[src/rtl/seq_add_sub.sv]
// Multi-cycle WIDTH-bit adder/subtractor that processes CHUNK bits per clock and
// ripples the carry between chunks through a register. Valid/ready on both sides.
module seq_add_sub #(
    parameter int WIDTH = 6,
    parameter int CHUNK = 2
) (
    input  logic             clk,
    input  logic             reset_n,
    input  logic             in_valid,
    output logic             in_ready,
    input  logic [WIDTH-1:0] a,
    input  logic [WIDTH-1:0] b,
    input  logic             sub,
    input  logic             carry_in,
    output logic             out_valid,
    input  logic             out_ready,
    output logic [WIDTH-1:0] z,
    output logic             carry_out,
    output logic             overflow,
    output logic             zero,
    output logic             negative
);

    localparam int NSTEP = WIDTH / CHUNK;
    localparam int SW    = (NSTEP > 1) ? $clog2(NSTEP) : 1;
    localparam logic [SW-1:0] LAST = SW'(NSTEP - 1);

    if (WIDTH < 2 || CHUNK < 1 || CHUNK > WIDTH || (WIDTH % CHUNK) != 0) begin : g_bad_params
        $error("seq_add_sub: illegal WIDTH/CHUNK combination");
    end

    typedef enum logic [1:0] {IDLE, CALC, DONE} state_t;

    state_t           state, state_nxt;
    logic [WIDTH-1:0] op_a, op_b;
    logic             carry;
    logic [SW-1:0]    step;

    logic [CHUNK-1:0] a_ch, b_ch;
    logic [CHUNK:0]   sum;
    logic             msb_cin;
    logic [WIDTH-1:0] z_upd;
    logic             last_step;

    assign in_ready  = (state == IDLE);
    assign out_valid = (state == DONE);
    assign last_step = (step == LAST);

    always_ff @(posedge clk or negedge reset_n) begin
        if (!reset_n) state <= IDLE;
        else          state <= state_nxt;
    end

    always_comb begin
        state_nxt = state;
        case (state)
            IDLE:    if (in_valid)  state_nxt = CALC;
            CALC:    if (last_step) state_nxt = DONE;
            DONE:    if (out_ready) state_nxt = IDLE;
            default: state_nxt = IDLE;
        endcase
    end

    // One chunk slice per cycle; carry into the slice MSB recovered from a^b^sum.
    always_comb begin
        a_ch    = op_a[step*CHUNK +: CHUNK];
        b_ch    = op_b[step*CHUNK +: CHUNK];
        sum     = {1'b0, a_ch} + {1'b0, b_ch} + {{CHUNK{1'b0}}, carry};
        msb_cin = a_ch[CHUNK-1] ^ b_ch[CHUNK-1] ^ sum[CHUNK-1];
        z_upd   = z;
        z_upd[step*CHUNK +: CHUNK] = sum[CHUNK-1:0];
    end

    always_ff @(posedge clk or negedge reset_n) begin
        if (!reset_n) begin
            op_a      <= '0;
            op_b      <= '0;
            carry     <= 1'b0;
            step      <= '0;
            z         <= '0;
            carry_out <= 1'b0;
            overflow  <= 1'b0;
            zero      <= 1'b0;
            negative  <= 1'b0;
        end else begin
            case (state)
                IDLE: begin
                    if (in_valid) begin
                        op_a  <= a;
                        op_b  <= b ^ {WIDTH{sub}};
                        carry <= sub | carry_in;
                        step  <= '0;
                    end
                end
                CALC: begin
                    z     <= z_upd;
                    carry <= sum[CHUNK];
                    step  <= step + SW'(1);
                    if (last_step) begin
                        carry_out <= sum[CHUNK];
                        overflow  <= msb_cin ^ sum[CHUNK];
                        zero      <= (z_upd == '0);
                        negative  <= z_upd[WIDTH-1];
                    end
                end
                default: ;
            endcase
        end
    end

endmodule

[config.mk]
export PLATFORM = ihp-sg13g2
export DESIGN_NAME = seq_add_sub
export DESIGN_NICKNAME = d
export VERILOG_FILES = /design/src/rtl/seq_add_sub.sv
export SDC_FILE = /design/constraint.sdc
export NUM_CORES = 1
export LEC_CHECK = 0
export BUFFER_PORTS_ARGS = -buffer_cell sg13g2_buf_2
export CELL_PAD_IN_SITES_DETAIL_PLACEMENT = 2
export CELL_PAD_IN_SITES_GLOBAL_PLACEMENT = 2
export CORE_ASPECT_RATIO = 1.2
export CORE_MARGIN = 20
export CORE_UTILIZATION = 38
export CTS_BUF_LIST = sg13g2_buf_8
export CTS_CLUSTER_SIZE = 8
export DETAILED_ROUTE_END_ITERATION = 8
export PLACE_DENSITY_LB_ADDON = 0.1
export SLEW_MARGIN = 20
export SYNTH_ARGS = -nofsm -noshare
export SYNTH_HDL_FRONTEND = slang
export SYNTH_SLANG_ARGS = --single-unit
[constraint.sdc]
create_clock -name clk -period 1.59 [get_ports clk]
set_input_delay 0.0795 -clock clk [delete_from_list [all_inputs] [get_ports clk]]
set_output_delay 0.0795 -clock clk [all_outputs]
set_load 0.03 [all_outputs]
==> Implementation_results.wiki, run 1 <==
{| class="wikitable"
! Metric !! Value
|-
| Status || finished, final reports clean
|-
| Path type of the worst min-delay path || primary input to flop
|-
| Critical path capture point type || flop
|-
| Fraction of layout instances using a drive strength above 1 || 0.244
|-
| Standard-cell rows || 22
|-
| Worst Max-Slew Pin Slew || 0.263 ns
|-
| Critical Path Source || step[1]
|-
| Slowest stage delay, CP || between 0.2 and 0.3 ns
|-
| GR Overflow Total || 0
|-
| Data arrival time of the critical path || 1.43 ns
|-
| Most common cell after layout, fill and taps aside || buf_2
|-
| Average vias per placed instance || slightly above 6
|-
| Tightest hold margin || 0.129 ns
|-
| Combinational fraction of design power || 0.390
|-
| Worst Hold Launch || a[4]
|-
| Top Ports || 30
|-
| H-tree depth || 2
|-
| Worst vdd ir || around 6.6 mV
|-
| Mapped Nets || between 100 and 150
|-
| Clock tree skew after final layout || around 0.0031 ns
|-
| Final TNS setup || 0 ns
|-
| Vertical die dimension || around 130 um
|-
| Cell with the most instances on the worst path || xnor2_1
|-
| Warnings from Yosys || 1
|-
| Drt pass-1 iters || 4
|-
| Antenna violations before repair || 0
|-
| Highest fanout seen on the critical path || 7
|-
| Fraction of power consumed by sequential logic || 0.486
|-
| Setup WS pre-CTS || between 0.2 and 0.25 ns
|-
| Netlist cell types || 23
|-
| Largest area contributor in the synthesized netlist || dfrbpq_1
|-
| Routability congestion estimate from global placement || around 0.49
|-
| Critical-path top delay cell || dfrbpq_1
|-
| Reg-to-reg critical path startpoint || step[1]
|-
| Cell breakdown of the critical path || buf_1, mux2_1, a22oi_1, xnor2_1, xnor2_1, a21o_1
|-
| Post-Syn Area per Cell || ~20 um2
|-
| Leading cell types in the layout, fill and taps excluded || buf_2 (30), dfrbpq_1 (27), mux2_1 (18)
|-
| Tightest slew margin relative to the limit || 0.895
|-
| Pins over their fanout limit || 0
|-
| Post-layout nets || ~180
|-
| Clock Power Share || 0.123
|-
| Total via count in the routed design || 970
|-
| Sum of net half-perimeters after detailed placement || slightly below 4 mm
|-
| Cell area after synthesis || roughly 0.0024 mm2
|-
| Port Buffers || 29
|-
| Fin worst setup slack || 0.187 ns
|-
| Clock transition at path regs || around 0.03 ns
|-
| Maximum clock frequency || roughly 710 MHz
|-
| Fill cell count || 395
|-
| Max Cap Violations || 0
|-
| Number of flip-flops and latches in the synthesized netlist || 27
|-
| Total of cells resized after clock tree synthesis || 0
|-
| Area of the core || 0.00603 mm2
|-
| Clock Tree Buf Depth || 2
|-
| Switching share of total power || 0.308
|-
| TritonCTS buffer count || 5
|-
| Post-detailed-route count of antenna-violating nets || 0
|-
| Root buf cell || buf_8
|-
| Drt wl/cell || between 20 and 30 um
|-
| Main area contributors after synthesis || dfrbpq_1 (55%), mux2_1 (13%), xnor2_1 (6.0%)
|-
| Leakage power || ~210 nW
|-
| DR DRC count || 0
|-
| Width of the die || between 100 and 150 um
|-
| Power dissipated by switching net loads || 0.981 mW
|-
| Unrepaired setup endpoints after global routing || no
|-
| WL final || between 4 and 5 mm
|-
| Sinks on Clock Net || 27
|-
| Final cycle utilization of the critical path || 0.882
|-
| Mapped Cells || 122
|-
| Critical path launch point type || flop
|-
| Tap Cells || 0
|-
| Initial standard-cell utilization of the core || 0.402
|-
| Latest clock arrival within the worst-skew pair || 0.14 ns
|-
| Number of endpoints failing setup at the final stage || 0
|-
| Final Max Slew Viols || 0
|-
| Starting DRT DRC Count || 38
|-
| Internal power contribution || ~2.2 mW
|-
| Die Footprint || ~0.014 mm2
|-
| Required arrival time at the worst endpoint || between 1.5 and 2 ns
|-
| Area share of the largest cell type after synthesis || 0.546
|-
| Overall Global Routing Usage || 0.0495
|-
| Number of hold-slack violations in the final timing report || 0
|-
| Crit Path Class || flop to flop
|-
| First-pass GRT wire length || 7.39 mm
|-
| Antenna diode count || 0
|-
| Power per cell area || ~1100 mW/mm2
|-
| Largest net degree at the start of global routing || 9
|-
| Hold-fix buffers at CTS || 0
|-
| Vias in the first global route || 1116
|-
| Area growth from synthesis to layout || 15.3%
|-
| TritonCTS clock tree || done
|-
| Sequential-to-total area share from yosys stat || 0.546
|-
| Min cycle time layout || approximately 1.4 ns
|-
| Post-CTS Setup Bufs || 0
|}
## critical path, delay by kind of cell, from the launching register on
family,cells,cell delay [ns]
xor+xnor,2,0.36
compound gates,2,0.32
flops,1,0.25
mux,1,0.19
buf+inv,1,0.17
## registers in the layout (all words and copies together) (netlist names)
name / flops
op_a: 6
op_b: 6
z: 6
state: 2
step: 2
carry: 1
carry_out: 1
negative: 1
overflow: 1
zero: 1
## power groups by stage
stage	combinational [mW]	clock, mW	sequential [mW]
after global routing	1.37	0.428	1.58
final	1.24	0.393	1.55
after global placement	1.21	0	1.56
after CTS	1.26	0.407	1.56
after floorplan	0.869	0	1.62
after detailed placement	1.26	0	1.57
## area by class of cell
class / count / area, um2 / area share
flip-flops and latches: 27 / 1320 / 0.473
repair buffers: 37 / 323 / 0.116
inverters: 4 / 21.8 / 0.00779
clock inverters: 1 / 5.44 / 0.00195
multi-input cells: 86 / 1000 / 0.359
clock buffers: 5 / 118 / 0.0422
## cell usage after synthesis
cell type  count
mux2_2         2
buf_1          3
buf_16         1
dfrbpq_1      27
nand3_1        1
and2_1         1
mux2_1        18
buf_2          1
nor2_1         7
xnor2_1       10
or2_1          1
a21o_1         1
nand2_1       12
nor2_2         1
nand2b_1       3
a221oi_1       1
a21oi_1        3
nand2_2        1
nor3_1         3
a22oi_1        3
nor2b_1        6
o21ai_1       12
inv_1          4
## layer usage
metal	routed length [um]	GRT usage	vias up
Metal2	2780	0.138	442
Metal3	1900	0.0689	9
Metal4	32	0	0
Metal1	-	-	519
Metal5	0	0	-
## per-stage QoR
step	cells	util	area [um2]	total power [mW]
final	160	0.464	2790	3.19
after global placement	154	0.443	2670	2.76
after global routing	160	0.464	2790	3.38
after CTS	160	0.464	2790	3.22
after detailed placement	154	0.443	2670	2.82
after floorplan	122	-	2420	2.49
## logic make-up after synthesis
| family | after synthesis | synth area share |
|---|---|---|
| flip-flops | 27 | 0.546 |
| AO/OA/AOI/OAI | 20 | 0.0808 |
| AND/OR/NAND/NOR | 36 | 0.122 |
| multiplexers | 20 | 0.151 |
| XOR/XNOR | 10 | 0.0599 |
| buffers and inverters | 9 | 0.0404 |
## worst paths after layout
path                            endpoint  slack, ns  cells after the start
worst max-delay path                z[3]       0.19                      6
max in group asynchronous        op_b[3]       0.96                      3
min in group asynchronous        op_a[2]       0.18                      1
worst min-delay path             op_a[4]       0.13                      2
worst max register to register      z[3]       0.19                      6
worst min register to register   op_b[0]       0.29                      2
(Power assumes the default switching activity.)
==> inputs of run 2 (changes only) <==
--- a/config.mk
+++ b/config.mk
@@ -14,7 +14,7 @@
 export CTS_BUF_LIST = sg13g2_buf_8
 export CTS_CLUSTER_SIZE = 8
 export DETAILED_ROUTE_END_ITERATION = 8
-export PLACE_DENSITY_LB_ADDON = 0.1
+export PLACE_DENSITY = 0.94
 export SLEW_MARGIN = 20
 export SYNTH_ARGS = -nofsm -noshare
 export SYNTH_HDL_FRONTEND = slang
==> Implementation_results.wiki, run 2 (same netlist as run 1, synthesis figures left out) <==
{| class="wikitable"
! Metric !! Value
|-
| Clock transition at path regs || about 0.030 ns
|-
| Data arrival time of the critical path || 1.41 ns
|-
| Number of endpoints failing setup at the final stage || 0
|-
| Final cycle utilization of the critical path || 0.867
|-
| Drt pass-1 iters || 4
|-
| Highest fanout seen on the critical path || 7
|-
| Starting DRT DRC Count || 56
|-
| Area of the core || ~0.006 mm2
|-
| Most common cell after layout, fill and taps aside || buf_2
|-
| Critical path capture point type || flop
|-
| Clock Tree Buf Depth || 2
|-
| DR DRC count || 0
|-
| Finished Cell Area || around 0.0028 mm2
|-
| Routability congestion estimate from global placement || 0.498
|-
| TritonCTS clock tree || done
|-
| Hold-fix buffers at CTS || 0
|-
| Post-detailed-route count of antenna-violating nets || 0
|-
| Largest registers || op_a: 6 flops, op_b: 6 flops, z: 6 flops
|-
| Crit Path Class || flop to flop
|-
| Status || finished, final reports clean
|-
| Leading cell types in the layout, fill and taps excluded || buf_2 (30), dfrbpq_1 (27), mux2_1 (18)
|-
| H-tree depth || 2
|-
| Overall Global Routing Usage || 0.0467
|-
| Clock tree skew after final layout || around 0.0016 ns
|-
| Worst Max-Slew Pin Slew || between 0.2 and 0.3 ns
|-
| Min cycle time layout || 1.38 ns
|-
| Port Buffers || 29
|-
| Die Footprint || 0.0144 mm2
|-
| Critical path launch point type || flop
|-
| Total via count in the routed design || about 950
|-
| WL Metal3 || 1.78 mm
|-
| Number of hold-slack violations in the final timing report || 0
|-
| Path type of the worst min-delay path || primary input to flop
|-
| Tightest slew margin relative to the limit || 0.900
|-
| Vertical die dimension || about 130 um
|-
| Post-layout nets || approximately 180
|-
| Area growth from synthesis to layout || 15.3%
|-
| Standard-cell rows || 22
|-
| Vias in the first global route || around 1100
|-
| Metal2 layer wirelength in the final routing || between 2 and 3 mm
|-
| Sum of net half-perimeters after detailed placement || about 3.8 mm
|-
| Worst vdd ir || between 3 and 4 mV
|-
| Pins over their fanout limit || 0
|-
| Cell Area, Placed || 0.00267 mm2
|-
| Tightest hold margin || 0.129 ns
|-
| Max Cap Violations || 0
|-
| GR Overflow Total || 0
|-
| Metal4 wirelength from detailed routing || 27 um
|-
| First-pass GRT wire length || about 7 mm
|-
| Initial standard-cell utilization of the core || 0.402
|-
| Tap Cells || 0
|-
| Latest clock arrival within the worst-skew pair || roughly 0.15 ns
|-
| Root buf cell || buf_8
|-
| Post-CTS Setup Bufs || 0
|-
| Maximum clock frequency || 725 MHz
|-
| Antenna violations before repair || 0
|-
| Leakage power || ~220 nW
|-
| Sinks on Clock Net || 27
|-
| Drt wl/cell || 28.5 um
|-
| Fill cell count || between 300 and 400
|-
| Required arrival time at the worst endpoint || 1.62 ns
|-
| Unrepaired setup endpoints after global routing || no
|-
| Largest net degree at the start of global routing || 9
|-
| WL final || 4.56 mm
|-
| Final TNS setup || 0 ns
|-
| Width of the die || approximately 110 um
|-
| Power per cell area || 1140 mW/mm2
|-
| Final Max Slew Viols || 0
|-
| Average vias per placed instance || roughly 5.9
|-
| Fraction of layout instances using a drive strength above 1 || 0.244
|-
| Total of cells resized after clock tree synthesis || 0
|-
| TritonCTS buffer count || 5
|-
| Top Ports || 30
|-
| Antenna diode count || 0
|}
[run 2: metrics by stage]
| step | worst slack [ns] | power (mW) | cells | util |
|---|---|---|---|---|
| final | 0.211 | 3.18 | 160 | 0.464 |
| after global routing | 0.115 | 3.37 | 160 | 0.464 |
| after CTS | 0.207 | 3.22 | 160 | 0.464 |
| after detailed placement | 0.213 | 2.83 | 154 | 0.443 |
| after global placement | 0.337 | 2.73 | 154 | 0.443 |
| after floorplan | 0.409 | 2.49 | 122 | - |
[run 2: cell type report]
type | instances | area [um2] | share of cell area
Clock buffer | 5 | 118 | 0.0422
Clock inverter | 1 | 5.44 | 0.00195
Inverter | 4 | 21.8 | 0.00779
Multi-Input combinational cell | 86 | 1000 | 0.359
Sequential cell | 27 | 1320 | 0.473
Timing Repair Buffer | 37 | 323 | 0.116
[run 2: path summary, 6_finish.rpt]
kind | from | endpoint | slack (ns) | cells after the start
worst max-delay path | step[1] | z[3] | 0.21 | 6
worst min-delay path | a[0] | op_a[0] | 0.13 | 2
worst max register to register | step[1] | z[3] | 0.21 | 6
worst min register to register | op_b[4] | op_b[4] | 0.28 | 2
max in group asynchronous | reset_n | op_a[3] | 1.00 | 3
min in group asynchronous | reset_n | carry | 0.18 | 1
[run 2: where the power goes]
part	switching [mW]	internal (mW)
combinational	0.674	0.570
sequential	0.150	1.40
clock	0.156	0.234
[run 2: metal layers]
layer / GRT usage / part of all wire
Metal2: 0.130 / 0.60
Metal3: 0.0654 / 0.39
Metal4: 0 / 0.0059
Metal5: 0 / 0
[run 2: critical path: stages (launching register included)]
cell      delay [ns]
dfrbpq_1        0.27
mux2_1          0.21
mux2_2          0.16
o21ai_1         0.17
nand2_2         0.10
xnor2_1         0.20
a21o_1          0.16
